**config.mk**
```make
export PLATFORM = ihp-sg13g2
export DESIGN_NAME = bus_grant_arbiter
export DESIGN_NICKNAME = d
export VERILOG_FILES = /design/src/rtl/bus_grant_arbiter.sv
export SDC_FILE = /design/constraint.sdc
export NUM_CORES = 1
export LEC_CHECK = 0
export BUFFER_PORTS_ARGS = -buffer_cell sg13g2_buf_4
export CORE_AREA = 18 18 81 84
export CTS_CLUSTER_DIAMETER = 80
export CTS_CLUSTER_SIZE = 8
export DETAILED_ROUTE_END_ITERATION = 10
export DIE_AREA = 0 0 99 102
export MAX_ROUTING_LAYER = Metal4
export PLACE_DENSITY = 0.73
export REMOVE_ABC_BUFFERS = 1
export SLEW_MARGIN = 10
export SYNTH_ARGS = -nofsm -noshare
export SYNTH_HDL_FRONTEND = slang
export SYNTH_SLANG_ARGS = --single-unit
```
**constraint.sdc**
```tcl
create_clock -name clk -period 1.1 [get_ports clk]
set_input_delay 0 -clock clk [delete_from_list [all_inputs] [get_ports clk]]
set_output_delay 0 -clock clk [all_outputs]
set_load 0.03 [all_outputs]
```
**src/rtl/bus_grant_arbiter.sv**
```systemverilog
// bus_grant_arbiter: round-robin one-hot grant with transaction hold and starvation watchdog
module bus_grant_arbiter #(
  parameter int INPUTS = 4,
  parameter int INDEX_WIDTH = 2,
  parameter int TIMEOUT_CYCLES = 256,
  parameter int COUNTER_WIDTH = 9
) (
  input  logic                   clk,
  input  logic                   rst,
  input  logic [INPUTS-1:0]      request,
  output logic [INPUTS-1:0]      grant,
  output logic                   grantValid,
  output logic [INDEX_WIDTH-1:0] grantIndex,
  output logic                   timeout
);
  typedef enum logic {IDLE, GRANTED} state_t;
  state_t state;
  logic [COUNTER_WIDTH-1:0] count;
  logic [INPUTS-1:0] eligible;
  logic [INDEX_WIDTH-1:0] winner;
  logic held, trig, found;
  assign grantValid = |grant;
  // Descending scan so the last hit is the first index after the pointer.
  always_comb begin
    held = state == GRANTED && request[grantIndex];
    trig = TIMEOUT_CYCLES > 0 && held && count == COUNTER_WIDTH'(TIMEOUT_CYCLES - 1);
    eligible = trig ? request & ~(INPUTS'(1) << grantIndex) : request;
    found = 1'b0;
    winner = '0;
    for (int i = INPUTS; i >= 1; i--) begin
      if (eligible[(int'(grantIndex) + i) % INPUTS]) begin
        found = 1'b1;
        winner = INDEX_WIDTH'((int'(grantIndex) + i) % INPUTS);
      end
    end
  end
  always_ff @(posedge clk) begin
    if (rst) begin
      state <= IDLE;
      grant <= '0;
      grantIndex <= INDEX_WIDTH'(INPUTS - 1);
      count <= '0;
      timeout <= 1'b0;
    end else begin
      timeout <= trig;
      if (held && !trig) count <= count + 1'b1;
      else begin
        count <= '0;
        if (found) begin
          grant <= INPUTS'(1) << winner;
          grantIndex <= winner;
          state <= GRANTED;
        end else if (!held) begin
          grant <= '0;
          state <= IDLE;
        end
      end
    end
  end
endmodule

```
==> results of run 1 <==
## area by class of cell
type / instances / area, sq um / area share, %
Tie cell: 17 / 123.4 / 4.917
Inverter: 2 / 10.89 / 0.4338
Timing Repair Buffer: 54 / 529.8 / 21.11
Clock buffer: 5 / 45.36 / 1.808
Multi-Input combinational cell: 88 / 943.5 / 37.60
Sequential cell: 17 / 840.1 / 33.48
Clock inverter: 3 / 16.33 / 0.6508
## worst paths after layout
kind                                    start  endpoint  slack, ps  cells past startpoint
worst min register to register       count[8]  count[8]        270                      2
worst min-delay path               request[1]     state         70                      3
worst max register to register  grantIndex[1]  grant[1]       -100                      8
worst max-delay path            grantIndex[1]  grant[1]       -100                      8
## power breakdown
part	internal, mW	switching (mW)
Combinational	0.189	0.192
Sequential	0.873	0.0206
Clock	0.0986	0.147
## logic make-up (layout without fill, tap and decap cells)
kind of cell / Yosys count / after routing / synth area share (%)
other: 1 / 17 / 0.4065
AOI/OAI and AO/OA: 12 / 12 / 6.301
DFF: 17 / 17 / 46.65
muxes: 4 / 4 / 5.183
xor gates and xnor gates: 7 / 7 / 5.691
buffers and inverters: 6 / 64 / 2.337
and+or+nand+nor: 65 / 65 / 33.43
## state kept, by name, indices dropped and copies added, names as in the netlist
| name | cells |
|---|---|
| timeout | 1 |
| grant | 4 |
| count | 9 |
| grantIndex | 2 |
| state | 1 |
## synth_stat cells, drive strengths merged
master,number
nand3b,2
mux2,3
xor2,4
nor3,4
tiehi,1
or4,1
nand3,5
nor2,18
mux4,1
and3,2
xnor2,3
a21oi,6
nand2b,2
nor2b,5
a21o,1
nand4,1
o21ai,5
nand2,10
and4,1
nor4,3
buf,4
or2,3
or3,3
dfrbpq,17
and2,5
inv,2
## worst reg2reg max path, stage delays in order (launching register included)
cell and delay, ps:
sg13g2_dfrbpq_2 220, sg13g2_mux4_1 260, sg13g2_and2_1 100, sg13g2_nand4_1 60, sg13g2_buf_1 90, sg13g2_nand2_2 60, sg13g2_buf_1 80, sg13g2_or3_1 150
sg13g2_a21oi_2 60
## per-layer routing
metal	routed length [microns]	share of wire, %	vias to the layer above
Metal1	-	-	524
Metal3	1308	38	37
Metal2	1904	55	443
Metal5	0	0	-
Metal4	256	7.4	0
## timing repair
action	CTS	global route
cloned	0	0
gates resized for setup	11	5
setup buffers	14	6
endpoints found under the setup margin	9	14
pin swaps	15	9
hold endpoints to repair	1	0
hold buffers	1	0
==> results.rst, run 1 <==
.. list-table::
   :header-rows: 1

   * - Metric
     - Value
   * - GRT Metal2 Usage
     - 13.59%
   * - Buffers & Inverters on Critical Path
     - 2
   * - Yosys top cell by area
     - sg13g2_dfrbpq_1
   * - Launching element type of the critical path
     - register
   * - Worst supply voltage drop on vdd
     - 3.871 mV
   * - Clock insertion delay at the later pin of the skew report
     - 190 ps
   * - Global routing usage on Metal3
     - 7.321%
   * - Clk buf depth
     - 2
   * - Diodes inserted
     - 0
   * - Result of the run
     - finished, violations left
   * - Setup TNS
     - -545.8 ps
   * - I/O pin cnt
     - 14
   * - Global-route wire length before repair
     - 5875 microns
   * - Final count of negative-setup-slack endpoints
     - 14
   * - Final setup slack of the worst path
     - -104.1 ps
   * - Placed instance area
     - 2224 sq um
   * - Area of the mapped netlist
     - 1785 sq um
   * - Startpoint-to-endpoint class of the critical path
     - register to register
   * - Worst-Margin Slew
     - 212.5 ps
   * - # placed instances
     - 159
   * - Number of vias in the routed layout
     - 1004
   * - Leading cell types by total area after synthesis
     - sg13g2_dfrbpq_1, sg13g2_nor2_1, sg13g2_nand2_1, sg13g2_xor2_1, sg13g2_a21oi_1
   * - Die outline area
     - 10100 sq um
   * - GRT overflow
     - 0
   * - Number of clock buffers inserted by TritonCTS
     - 5
   * - First-pass iteration count of the detailed router
     - 4
   * - Number of warnings printed during yosys synthesis
     - 1
   * - Setup repair after global routing missed its margin
     - yes
   * - Number of vias per cell
     - 5.398
   * - Leakage component of the power
     - 109.8 nW
   * - Number of buffer cells added on primary ports
     - 13
   * - CP peak stage delay
     - 260 ps
   * - Count of clock tree sinks
     - 17
   * - Worst-case setup slack after placement
     - -89.99 ps
   * - Post-layout nets
     - 191
   * - Top library cells by usage in the layout, fill and taps aside
     - sg13g2_buf_1, sg13g2_tiehi, sg13g2_nor2_1
   * - Crit path time final
     - 1204 ps
   * - Clock tree from TritonCTS
     - built
   * - Most utilized layer in the global route result
     - Metal2
   * - Fraction of final layout cells sized beyond drive strength 1
     - 22.04%
   * - Root Driver
     - sg13g2_buf_2
   * - Min-delay worst type
     - input port to register
   * - Final cell utilization of the core
     - 62.58%
   * - Placed wire-length estimate after detailed placement
     - 2419 microns
   * - Total of flip-flops plus latches after synthesis
     - 17
   * - Hold WS
     - 71.30 ps
   * - Highest-delay cell along the critical path
     - sg13g2_mux4_1
   * - Layout area overhead
     - 40.55%
   * - Violated checks
     - negative setup slack
   * - Die Y-Extent
     - 102 microns
   * - Count of distinct cell types in the synthesized netlist
     - 30
   * - Data arrival time of the critical path
     - 1270 ps
   * - Final Skew
     - 9.549 ps
   * - Largest net degree at the start of global routing
     - 9
   * - Top-area cell type share of the netlist area
     - 46.65%
   * - Avg Cell Area, Syn
     - 15.94 sq um
   * - Total power consumption of the routed design
     - 1.520 mW
   * - Relative slew slack
     - 91.52%
   * - Initial drt markers
     - 51
   * - Vias in the first global route
     - 1004
   * - Number of antenna violations at the first check in global routing
     - 0
   * - Routed wire length
     - 3470 microns
   * - Crit path capture type
     - register
   * - Final estimated routing congestion in global placement
     - 0.5995
   * - Post-CTS clock slew at the launch and capture registers of the worst setup and hold paths
     - 60 ps
   * - Critical path data required time
     - 1160 ps
   * - Final antenna-violating net count
     - 0
   * - Die outline width
     - 99 microns
   * - Number of pins with negative max-slew slack in the final report
     - 0
   * - Critical-path cell list
     - mux4_1, and2_1, nand4_1, buf_1, nand2_2, buf_1, or3_1, a21oi_2
   * - Biggest fanout along the worst timing path
     - 4
   * - Maximum level of the CTS H-tree
     - 2
   * - Routed wire length per instance
     - 18.66 microns
   * - Cell with the most instances on the worst path
     - sg13g2_buf_1
   * - Gr usage total
     - 7.214%
   * - Power Density
     - 605.6 nW/um^2
   * - Cell area after layout
     - 2509 sq um
   * - Number of core rows
     - 17
   * - Register area share after synthesis
     - 46.65%
   * - Number of max-capacitance violations reported
     - 0
   * - Initial Utilization
     - 44.52%
   * - Final cell count without fillers
     - 186
   * - Metal4 track demand over resource in global routing
     - 0.7052%
   * - Number of remaining DRC errors
     - 0
   * - Maximum clock frequency
     - 830.5 MHz
   * - Well-Tap Cells
     - 0
   * - Core region area
     - 4010 sq um
   * - Filler Cells Inserted
     - 199
   * - Cells after Synth
     - 112
   * - Category of cells accounting for the largest share of critical-path delay
     - simple AND/OR/NAND/NOR gates
   * - Most frequent standard cell in the layout excluding fill and tap cells
     - sg13g2_buf_1
   * - Pins over their fanout limit
     - 0
   * - Share of the clock period used by the worst path
     - 109.5%
   * - Number of hold-slack violations in the final timing report
     - 0
Power figures use the tool's default switching activity.
==> run 2, diff against run 1 <==
--- a/config.mk
+++ b/config.mk
@@ -6,13 +6,14 @@
 export NUM_CORES = 1
 export LEC_CHECK = 0
 export BUFFER_PORTS_ARGS = -buffer_cell sg13g2_buf_4
-export CORE_AREA = 18 18 81 84
+export CELL_PAD_IN_SITES_DETAIL_PLACEMENT = 0
+export CELL_PAD_IN_SITES_GLOBAL_PLACEMENT = 1
+export CORE_UTILIZATION = 41
 export CTS_CLUSTER_DIAMETER = 80
 export CTS_CLUSTER_SIZE = 8
 export DETAILED_ROUTE_END_ITERATION = 10
-export DIE_AREA = 0 0 99 102
 export MAX_ROUTING_LAYER = Metal4
-export PLACE_DENSITY = 0.73
+export PLACE_DENSITY = 0.81
 export REMOVE_ABC_BUFFERS = 1
 export SLEW_MARGIN = 10
 export SYNTH_ARGS = -nofsm -noshare
==> results.rst, run 2 (synthesized netlist as in run 1, its figures left out) <==
.. list-table::
   :header-rows: 1

   * - Metric
     - Value
   * - Worst-case setup slack after placement
     - -162.7 ps (-72.68 ps)
   * - Share of power burned in registers
     - 60.2% (+1.4 points)
   * - Result of the run
     - finished, violations left
   * - Maximum level of the CTS H-tree
     - 2 (unchanged)
   * - Violated checks
     - negative setup slack
   * - First-pass iteration count of the detailed router
     - 4 (unchanged)
   * - Final Skew
     - 6.460 ps (-3.089 ps)
   * - Worst reg2reg path endpoint
     - grant[1]
   * - Number of max-capacitance violations reported
     - 0 (unchanged)
   * - Die outline area
     - 10200 sq um (+1.0%)
   * - Worst supply voltage drop on vdd
     - 8.240 mV (+110%)
   * - Filler Cells Inserted
     - 245 (+23%)
   * - Clk buf depth
     - 2 (unchanged)
   * - Most frequent standard cell in the layout excluding fill and tap cells
     - sg13g2_buf_1
   * - Setup repair after global routing missed its margin
     - yes
   * - Proportion of power drawn by the clock network
     - 16.0% (-0.2 points)
   * - Min-Delay Startpoint
     - request[2]
   * - Number of hold-slack violations in the final timing report
     - 0 (unchanged)
   * - Number of buffer cells added on primary ports
     - 13 (unchanged)
   * - Vias in the first global route
     - 929 (-7.5%)
   * - Biggest regs
     - count x9, grant x4, grantIndex x2
   * - Layout area overhead
     - 39.53%
   * - Crit path capture type
     - register
   * - Root Driver
     - sg13g2_buf_2
   * - Cells on Worst Hold Path
     - 3 (unchanged)
   * - Well-Tap Cells
     - 0 (unchanged)
   * - Length in cells of the worst reg-to-reg path
     - 7 (-1)
   * - Routed wire length
     - 3181 microns (-8.3%)
   * - Clock insertion delay at the later pin of the skew report
     - 190 ps (about the same)
   * - Power Density
     - 597.6 nW/um^2 (-1.3%)
   * - Final estimated routing congestion in global placement
     - 0.6093 (+1.6%)
   * - Gr usage total
     - 6.456% (-0.76 points)
   * - Count of clock tree sinks
     - 17 (unchanged)
   * - Switching Power
     - 0.3376 mW (-6.1%)
   * - I/O pin cnt
     - 14 (unchanged)
   * - Biggest fanout along the worst timing path
     - 5 (+1)
   * - Total power consumption of the routed design
     - 1.489 mW (-2.0%)
   * - Final count of negative-setup-slack endpoints
     - 6 (-8)
   * - Launching element type of the critical path
     - register
   * - Share of the clock period used by the worst path
     - 108.2% (-1.3 points)
   * - Combinational cell fraction of total power
     - 23.8% (-1.2 points)
   * - Largest net degree at the start of global routing
     - 9 (unchanged)
   * - Post-CTS clock slew at the launch and capture registers of the worst setup and hold paths
     - 60 ps (about the same)
   * - Critical path data required time
     - 1160 ps (about the same)
   * - Crit path time final
     - 1190 ps (-13.94 ps)
   * - Leakage component of the power
     - 116.2 nW (+5.8%)
   * - Worst Hold Endpoint
     - state
   * - Die Y-Extent
     - 101.0 microns (-0.99%)
   * - Initial Utilization
     - 42.56% (-2.0 points)
   * - Number of vias in the routed layout
     - 910 (-9.4%)
   * - Number of core rows
     - 17 (unchanged)
   * - Flip-flop count of the largest register, all copies and words added
     - 9 (unchanged)
   * - Startpoint-to-endpoint class of the critical path
     - register to register
   * - Switching portion of total power
     - 22.68% (-0.97 points)
   * - Clock tree from TritonCTS
     - built
   * - Reg2reg setup slack
     - -90 ps (about the same)
   * - Number of vias per cell
     - 4.973 (-7.9%)
   * - Top library cells by usage in the layout, fill and taps aside
     - sg13g2_buf_1, sg13g2_tiehi, sg13g2_dfrbpq_1
   * - Placed wire-length estimate after detailed placement
     - 2541 microns (+5.0%)
   * - Maximum clock frequency
     - 840.2 MHz (+1.2%)
   * - Number of antenna violations at the first check in global routing
     - 0 (unchanged)
   * - Number of pins with negative max-slew slack in the final report
     - 0 (unchanged)
   * - Diodes inserted
     - 0 (unchanged)
   * - Global-route wire length before repair
     - 5356 microns (-8.8%)
   * - Relative slew slack
     - 88.73% (-2.8 points)
   * - Die outline width
     - 101.0 microns (+2.0%)
   * - Register containing the most flip-flops in the final layout
     - count
   * - Post-layout nets
     - 188 (-1.6%)
   * - Number of clock buffers inserted by TritonCTS
     - 5 (unchanged)
   * - Hold WS
     - 66.71 ps (-4.591 ps)
   * - Pins over their fanout limit
     - 0 (unchanged)
   * - Core region area
     - 4195 sq um (+4.6%)
   * - Final antenna-violating net count
     - 0 (unchanged)
   * - Worst-Margin Slew
     - 282.7 ps (+70.15 ps)
   * - Critical register-to-register path startpoint
     - count[0]
   * - Min-delay worst type
     - input port to register
   * - Routed wire length per instance
     - 17.38 microns (-6.8%)
   * - Data arrival time of the critical path
     - 1250 ps (-20 ps)
   * - Initial drt markers
     - 33 (-35%)
   * - Fraction of final layout cells sized beyond drive strength 1
     - 20.77% (-1.3 points)
   * - Number of remaining DRC errors
     - 0 (unchanged)
   * - Final setup slack of the worst path
     - -90.16 ps (+13.94 ps)
   * - Internal power
     - 1.151 mW (-0.81%)
   * - GRT overflow
     - 0 (unchanged)
[run 2: cell types whose count changed in the layout (fill, tap and decap cells not counted)]
cell / delta
sg13g2_nand2_1: +1
sg13g2_nor2_2: +1
sg13g2_dlygate4sd3_1: +1
sg13g2_dfrbpq_1: +2
sg13g2_buf_2: -1
sg13g2_nor2_1: -1
sg13g2_dfrbpq_2: -2
sg13g2_nand2_2: -1
sg13g2_buf_1: -3
[run 2: cell type report]
class / count / area [sq um] / area share [%]
Clock buffer: 5 / 45.36 / 1.821
Sequential cell: 17 / 836.4 / 33.58
Clock inverter: 3 / 16.33 / 0.6555
Inverter: 2 / 10.89 / 0.4370
Multi-Input combinational cell: 88 / 943.5 / 37.87
Timing Repair Buffer: 51 / 515.3 / 20.68
Tie cell: 17 / 123.4 / 4.953
[run 2: critical path, stage by stage, from the launching register on]
cell	delay, ps
sg13g2_dfrbpq_1	190
sg13g2_and4_1	170
sg13g2_nand3_1	150
sg13g2_buf_1	110
sg13g2_nor2_2	40
sg13g2_o21ai_1	150
sg13g2_or3_1	190
sg13g2_a21oi_2	60
[run 2: power by group through the flow]
stage / clock [mW] / sequential, mW / combinational, mW
4_1_cts: 0.248 / 0.894 / 0.337
6_report: 0.238 / 0.896 / 0.355
2_1_floorplan: 0 / 0.936 / 0.148
3_5_place_dp: 0 / 0.906 / 0.321
3_3_place_gp: 0 / 0.906 / 0.314
5_1_grt: 0.275 / 0.898 / 0.386
[run 2: worst max path at each step]
| stage | endpoint | slack, ps | cells after the start | start |
|---|---|---|---|---|
| 2_1_floorplan | grantIndex[1] | -180 | 6 | grantIndex[1] |
| 3_3_place_gp | grant[3] | -50 | 6 | grantIndex[1] |
| 3_5_place_dp | grant[0] | -160 | 7 | count[3] |
| 4_1_cts | grant[1] | -90 | 7 | count[0] |
| 5_1_grt | grant[0] | -180 | 7 | count[0] |
| 6_report | grant[1] | -90 | 7 | count[0] |
[run 2: metrics by stage]
step	setup TNS, ps	util [%]	instance area, sq um	cells
after floorplan	-1400	-	1871	124
after global placement	-275.0	54.71	2295	168
after detailed placement	-723.1	54.71	2295	168
after CTS	-425.7	57.79	2424	180
after global routing	-1000	59.39	2491	183
final	-423.7	59.39	2491	183
[run 2: repair_timing]
| action | 4_1_cts | 5_1_grt |
|---|---|---|
| endpoints found under the hold margin | 1 | 2 |
| pin swaps | 9 | 3 |
| endpoints found under the setup margin | 14 | 14 |
| setup buffers | 3 | 2 |
| hold buffers | 1 | 1 |
| gates resized for setup | 7 | 5 |
[run 2: per-layer routing]
| layer | vias to the layer above | routed length (microns) | track usage (%) | part of all wire [%] |
|---|---|---|---|---|
| Metal5 | - | 0 | - | 0 |
| Metal4 | 0 | 87 | 0.1890 | 2.7 |
| Metal3 | 17 | 1216 | 6.602 | 38 |
| Metal2 | 375 | 1878 | 12.52 | 59 |
| Metal1 | 518 | - | - | - |
==> run 3, diff against run 2 <==
--- a/config.mk
+++ b/config.mk
@@ -5,15 +5,16 @@
 export SDC_FILE = /design/constraint.sdc
 export NUM_CORES = 1
 export LEC_CHECK = 0
+export ABC_AREA = 1
 export BUFFER_PORTS_ARGS = -buffer_cell sg13g2_buf_4
 export CELL_PAD_IN_SITES_DETAIL_PLACEMENT = 0
 export CELL_PAD_IN_SITES_GLOBAL_PLACEMENT = 1
-export CORE_UTILIZATION = 41
+export CORE_UTILIZATION = 39
 export CTS_CLUSTER_DIAMETER = 80
 export CTS_CLUSTER_SIZE = 8
 export DETAILED_ROUTE_END_ITERATION = 10
 export MAX_ROUTING_LAYER = Metal4
-export PLACE_DENSITY = 0.81
+export PLACE_DENSITY = 0.79
 export REMOVE_ABC_BUFFERS = 1
 export SLEW_MARGIN = 10
 export SYNTH_ARGS = -nofsm -noshare
==> results.rst, run 3 <==
.. list-table::
   :header-rows: 1

   * - Metric
     - Value
   * - Vias in the first global route
     - 1100 (+18%)
   * - Leakage component of the power
     - 116.7 nW (+0.36%)
   * - Critical register-to-register path startpoint
     - count[1]
   * - Maximum level of the CTS H-tree
     - 2 (unchanged)
   * - Final estimated routing congestion in global placement
     - 0.5861 (-3.8%)
   * - Min-delay worst type
     - input port to register
   * - Power Density
     - 1008 nW/um^2 (+69%)
   * - Number of cells on the critical path
     - 12 (+5)
   * - Crit path time final
     - 1391 ps (+200.6 ps)
   * - Final setup slack of the worst path
     - -290.7 ps (-200.6 ps)
   * - Reg2reg setup slack
     - -290 ps (-200 ps)
   * - Most numerous cell in the Yosys netlist
     - sg13g2_nand2_1
   * - Top-area cell type share of the netlist area
     - 45.18% (-1.5 points)
   * - Length in cells of the worst reg-to-reg path
     - 12 (+5)
   * - Area of the mapped netlist
     - 1843 sq um (+3.3%)
   * - Core region area
     - 4380 sq um (+4.4%)
   * - Placed wire-length estimate after detailed placement
     - 2604 microns (+2.5%)
   * - Category of cells accounting for the largest share of critical-path delay
     - simple AND/OR/NAND/NOR gates
   * - Cells after Synth
     - 137 (+22%)
   * - GRT overflow
     - 0 (unchanged)
   * - Relative slew slack
     - 94.32% (+5.6 points)
   * - Gr usage total
     - 6.667% (+0.21 points)
   * - Violated checks
     - negative setup slack
   * - Result of the run
     - finished, violations left
   * - Top library cells by usage in the layout, fill and taps aside
     - sg13g2_buf_1, sg13g2_nand2_1, sg13g2_nor2_1, sg13g2_inv_1, sg13g2_tiehi
   * - Leading cell types by total area after synthesis
     - sg13g2_dfrbpq_1, sg13g2_nand2_1, sg13g2_nor2_1, sg13g2_inv_1, sg13g2_nor3_1
   * - Post-CTS clock slew at the launch and capture registers of the worst setup and hold paths
     - 60 ps (about the same)
   * - Launching element type of the critical path
     - register
   * - Number of max-capacitance violations reported
     - 0 (unchanged)
   * - Number of warnings printed during yosys synthesis
     - 1 (unchanged)
   * - Crit. Startpoint
     - count[1]
   * - Worst-Margin Slew
     - 142.4 ps (-140.3 ps)
   * - Global-route wire length before repair
     - 5796 microns (+8.2%)
   * - Share of the clock period used by the worst path
     - 126.4% (+18 points)
   * - Number of clock buffers inserted by TritonCTS
     - 5 (unchanged)
   * - Routed wire length per instance
     - 15.68 microns (-9.8%)
   * - Fraction of final layout cells sized beyond drive strength 1
     - 26.03% (+5.3 points)
   * - Internal power
     - 1.689 mW (+47%)
   * - CP peak stage delay
     - 210 ps (+20 ps)
   * - Pins over their fanout limit
     - 0 (unchanged)
   * - Number of remaining DRC errors
     - 0 (unchanged)
   * - Worst supply voltage drop on vdd
     - 7.251 mV (-12%)
   * - Avg Cell Area, Syn
     - 13.46 sq um (-16%)
   * - Total of flip-flops plus latches after synthesis
     - 17 (unchanged)
   * - Buffers & Inverters on Critical Path
     - 2 (+1)
   * - Switching portion of total power
     - 36.51% (+14 points)
   * - End of the critical path
     - grantIndex[0]
   * - Register area share after synthesis
     - 45.18% (-1.5 points)
   * - Initial drt markers
     - 38 (+15%)
   * - Clock tree from TritonCTS
     - built
   * - Combinational cell fraction of total power
     - 52.8% (+29 points)
   * - Well-Tap Cells
     - 0 (unchanged)
   * - Highest-delay cell along the critical path
     - sg13g2_dfrbpq_2
   * - Worst reg2reg path endpoint
     - grantIndex[0]
   * - Data arrival time of the critical path
     - 1460 ps (+210 ps)
   * - Largest net degree at the start of global routing
     - 9 (unchanged)
   * - Final count of negative-setup-slack endpoints
     - 16 (+10)
   * - Crit path capture type
     - register
   * - Final antenna-violating net count
     - 0 (unchanged)
   * - First-pass iteration count of the detailed router
     - 4 (unchanged)
   * - Hold WS
     - 310.5 ps (+243.8 ps)
   * - Layout area overhead
     - 43.21%
   * - I/O pin cnt
     - 14 (unchanged)
   * - Total power consumption of the routed design
     - 2.660 mW (+79%)
   * - Critical-path cell list
     - nand2_2, nor3_2, nand3_1, nor3_2, nand3_1, nand2_2, nand3_1, nand2_2, buf_1, inv_2, a21oi_2, o21ai_1
   * - Startpoint-to-endpoint class of the critical path
     - register to register
   * - Most used standard cells in the synthesized netlist
     - sg13g2_nand2_1, sg13g2_nor2_1, sg13g2_inv_1, sg13g2_dfrbpq_1, sg13g2_nor3_1
   * - Diodes inserted
     - 0 (unchanged)
   * - Final Skew
     - 8.373 ps (+1.913 ps)
   * - Die outline area
     - 10760 sq um (+5.5%)
   * - Number of vias in the routed layout
     - 1035 (+14%)
   * - Die outline width
     - 103.8 microns (+2.7%)
   * - Share of power burned in registers
     - 37.7% (-22 points)
   * - Count of distinct cell types in the synthesized netlist
     - 20 (-33%)
   * - Number of vias per cell
     - 4.726 (-5.0%)
   * - Number of buffer cells added on primary ports
     - 13 (unchanged)
   * - Post-layout nets
     - 224 (+19%)
   * - Proportion of power drawn by the clock network
     - 9.5% (-6.5 points)
   * - Clock insertion delay at the later pin of the skew report
     - 200 ps (about the same)
   * - Setup repair after global routing missed its margin
     - yes
   * - Biggest fanout along the worst timing path
     - 8 (+3)
   * - Critical path data required time
     - 1170 ps (about the same)
   * - Initial Utilization
     - 42.09% (-0.47 points)
   * - Cell area after layout
     - 2640 sq um (+6.0%)
   * - Placed instance area
     - 2390 sq um (+4.1%)
   * - Number of hold-slack violations in the final timing report
     - 0 (unchanged)
   * - Flip-flop count of the largest register, all copies and words added
     - 9 (unchanged)
   * - Register containing the most flip-flops in the final layout
     - count
   * - Routed wire length
     - 3434 microns (+8.0%)
   * - Number of antenna violations at the first check in global routing
     - 0 (unchanged)
   * - Root Driver
     - sg13g2_buf_2
   * - Most frequent standard cell in the layout excluding fill and tap cells
     - sg13g2_buf_1
   * - Yosys top cell by area
     - sg13g2_dfrbpq_1
   * - Clk buf depth
     - 2 (unchanged)
   * - Die Y-Extent
     - 103.8 microns (+2.7%)
   * - Maximum clock frequency
     - 719.0 MHz (-14%)
   * - Ys flop type
     - sg13g2_dfrbpq_1
   * - Count of clock tree sinks
     - 17 (unchanged)
   * - Biggest regs
     - count x9, grant x4, grantIndex x2
   * - Switching Power
     - 0.9713 mW (+190%)
   * - Number of core rows
     - 17 (unchanged)
   * - Number of pins with negative max-slew slack in the final report
     - 0 (unchanged)
-- run 3: cell types whose count changed after synthesis, sizes merged, moves of 4 or more --
cell	before	now
and2	5	0
inv	2	20
nand2	10	31
nor2	18	24
nor3	4	12
xor2	4	0
-- run 3: repair_timing --
item / in CTS / in global routing
hold endpoints to repair: 3 / 0
setup buffers: 5 / 3
setup endpoints to repair: 16 / 16
pin swaps: 4 / 7
hold buffers: 1 / 0
resized for setup: 13 / 14
-- run 3: power by group through the flow --
stage,Sequential (mW),Clock (mW),Combinational (mW)
final,1.00,0.252,1.41
after global routing,1.01,0.288,1.59
after CTS,1.00,0.264,1.31
after detailed placement,1.02,0,1.22
after global placement,1.01,0,1.21
after floorplan,1.08,0,0.666
-- run 3: metal layers --
metal	routed length, microns	global-route usage (%)
Metal2	1865	11.66
Metal3	1474	7.809
Metal4	93	0.1366
Metal5	0	-
-- run 3: stage by stage --
step	utilization (%)	setup WS [ps]	std cells	TNS, ps
after global placement	54.56	-218.0	203	-2529
after detailed placement	54.56	-240.1	203	-2672
final	60.27	-290.7	219	-2019
after global routing	60.27	-430.6	219	-4197
after CTS	58.74	-247.9	217	-1717
after floorplan	-	-382.9	151	-4138
-- run 3: layout make-up --
cell class                 count  area, sq um
clock inverter                 3        16.33
fill                         266         1740
tie                           17        123.4
clock buffer                   5        45.36
timing repair buffer          60        571.5
sequential                    17        836.4
multi-input combinational     97        932.6
inverter                      20        114.3
-- run 3: cells by family after synthesis --
logic type      Yosys count  synth area share (%)
compound gates           14                 7.087
flops                    17                 45.18
other cells               1                0.3937
xor+xnor                  1                0.7874
buf+inv                  22                 8.858
simple gates             82                 37.70
-- run 3: worst min path at each step --
stage               startpoint       end  slack, ps  cells past startpoint
floorplan                  rst  grant[0]         50                      1
global placement           rst  grant[0]        150                      2
detailed placement         rst  grant[0]        150                      2
CTS                 request[3]   timeout        300                      8
global route               rst  grant[0]        310                      3
finish                     rst  grant[0]        310                      3
-- run 3: worst reg2reg max path: cells and delay by family, from the launching register on --
| family | cells | stage delay, ps |
|---|---|---|
| AOI/OAI and AO/OA | 2 | 150 |
| DFF | 1 | 210 |
| and+or+nand+nor | 8 | 770 |
| buffers and inverters | 2 | 150 |
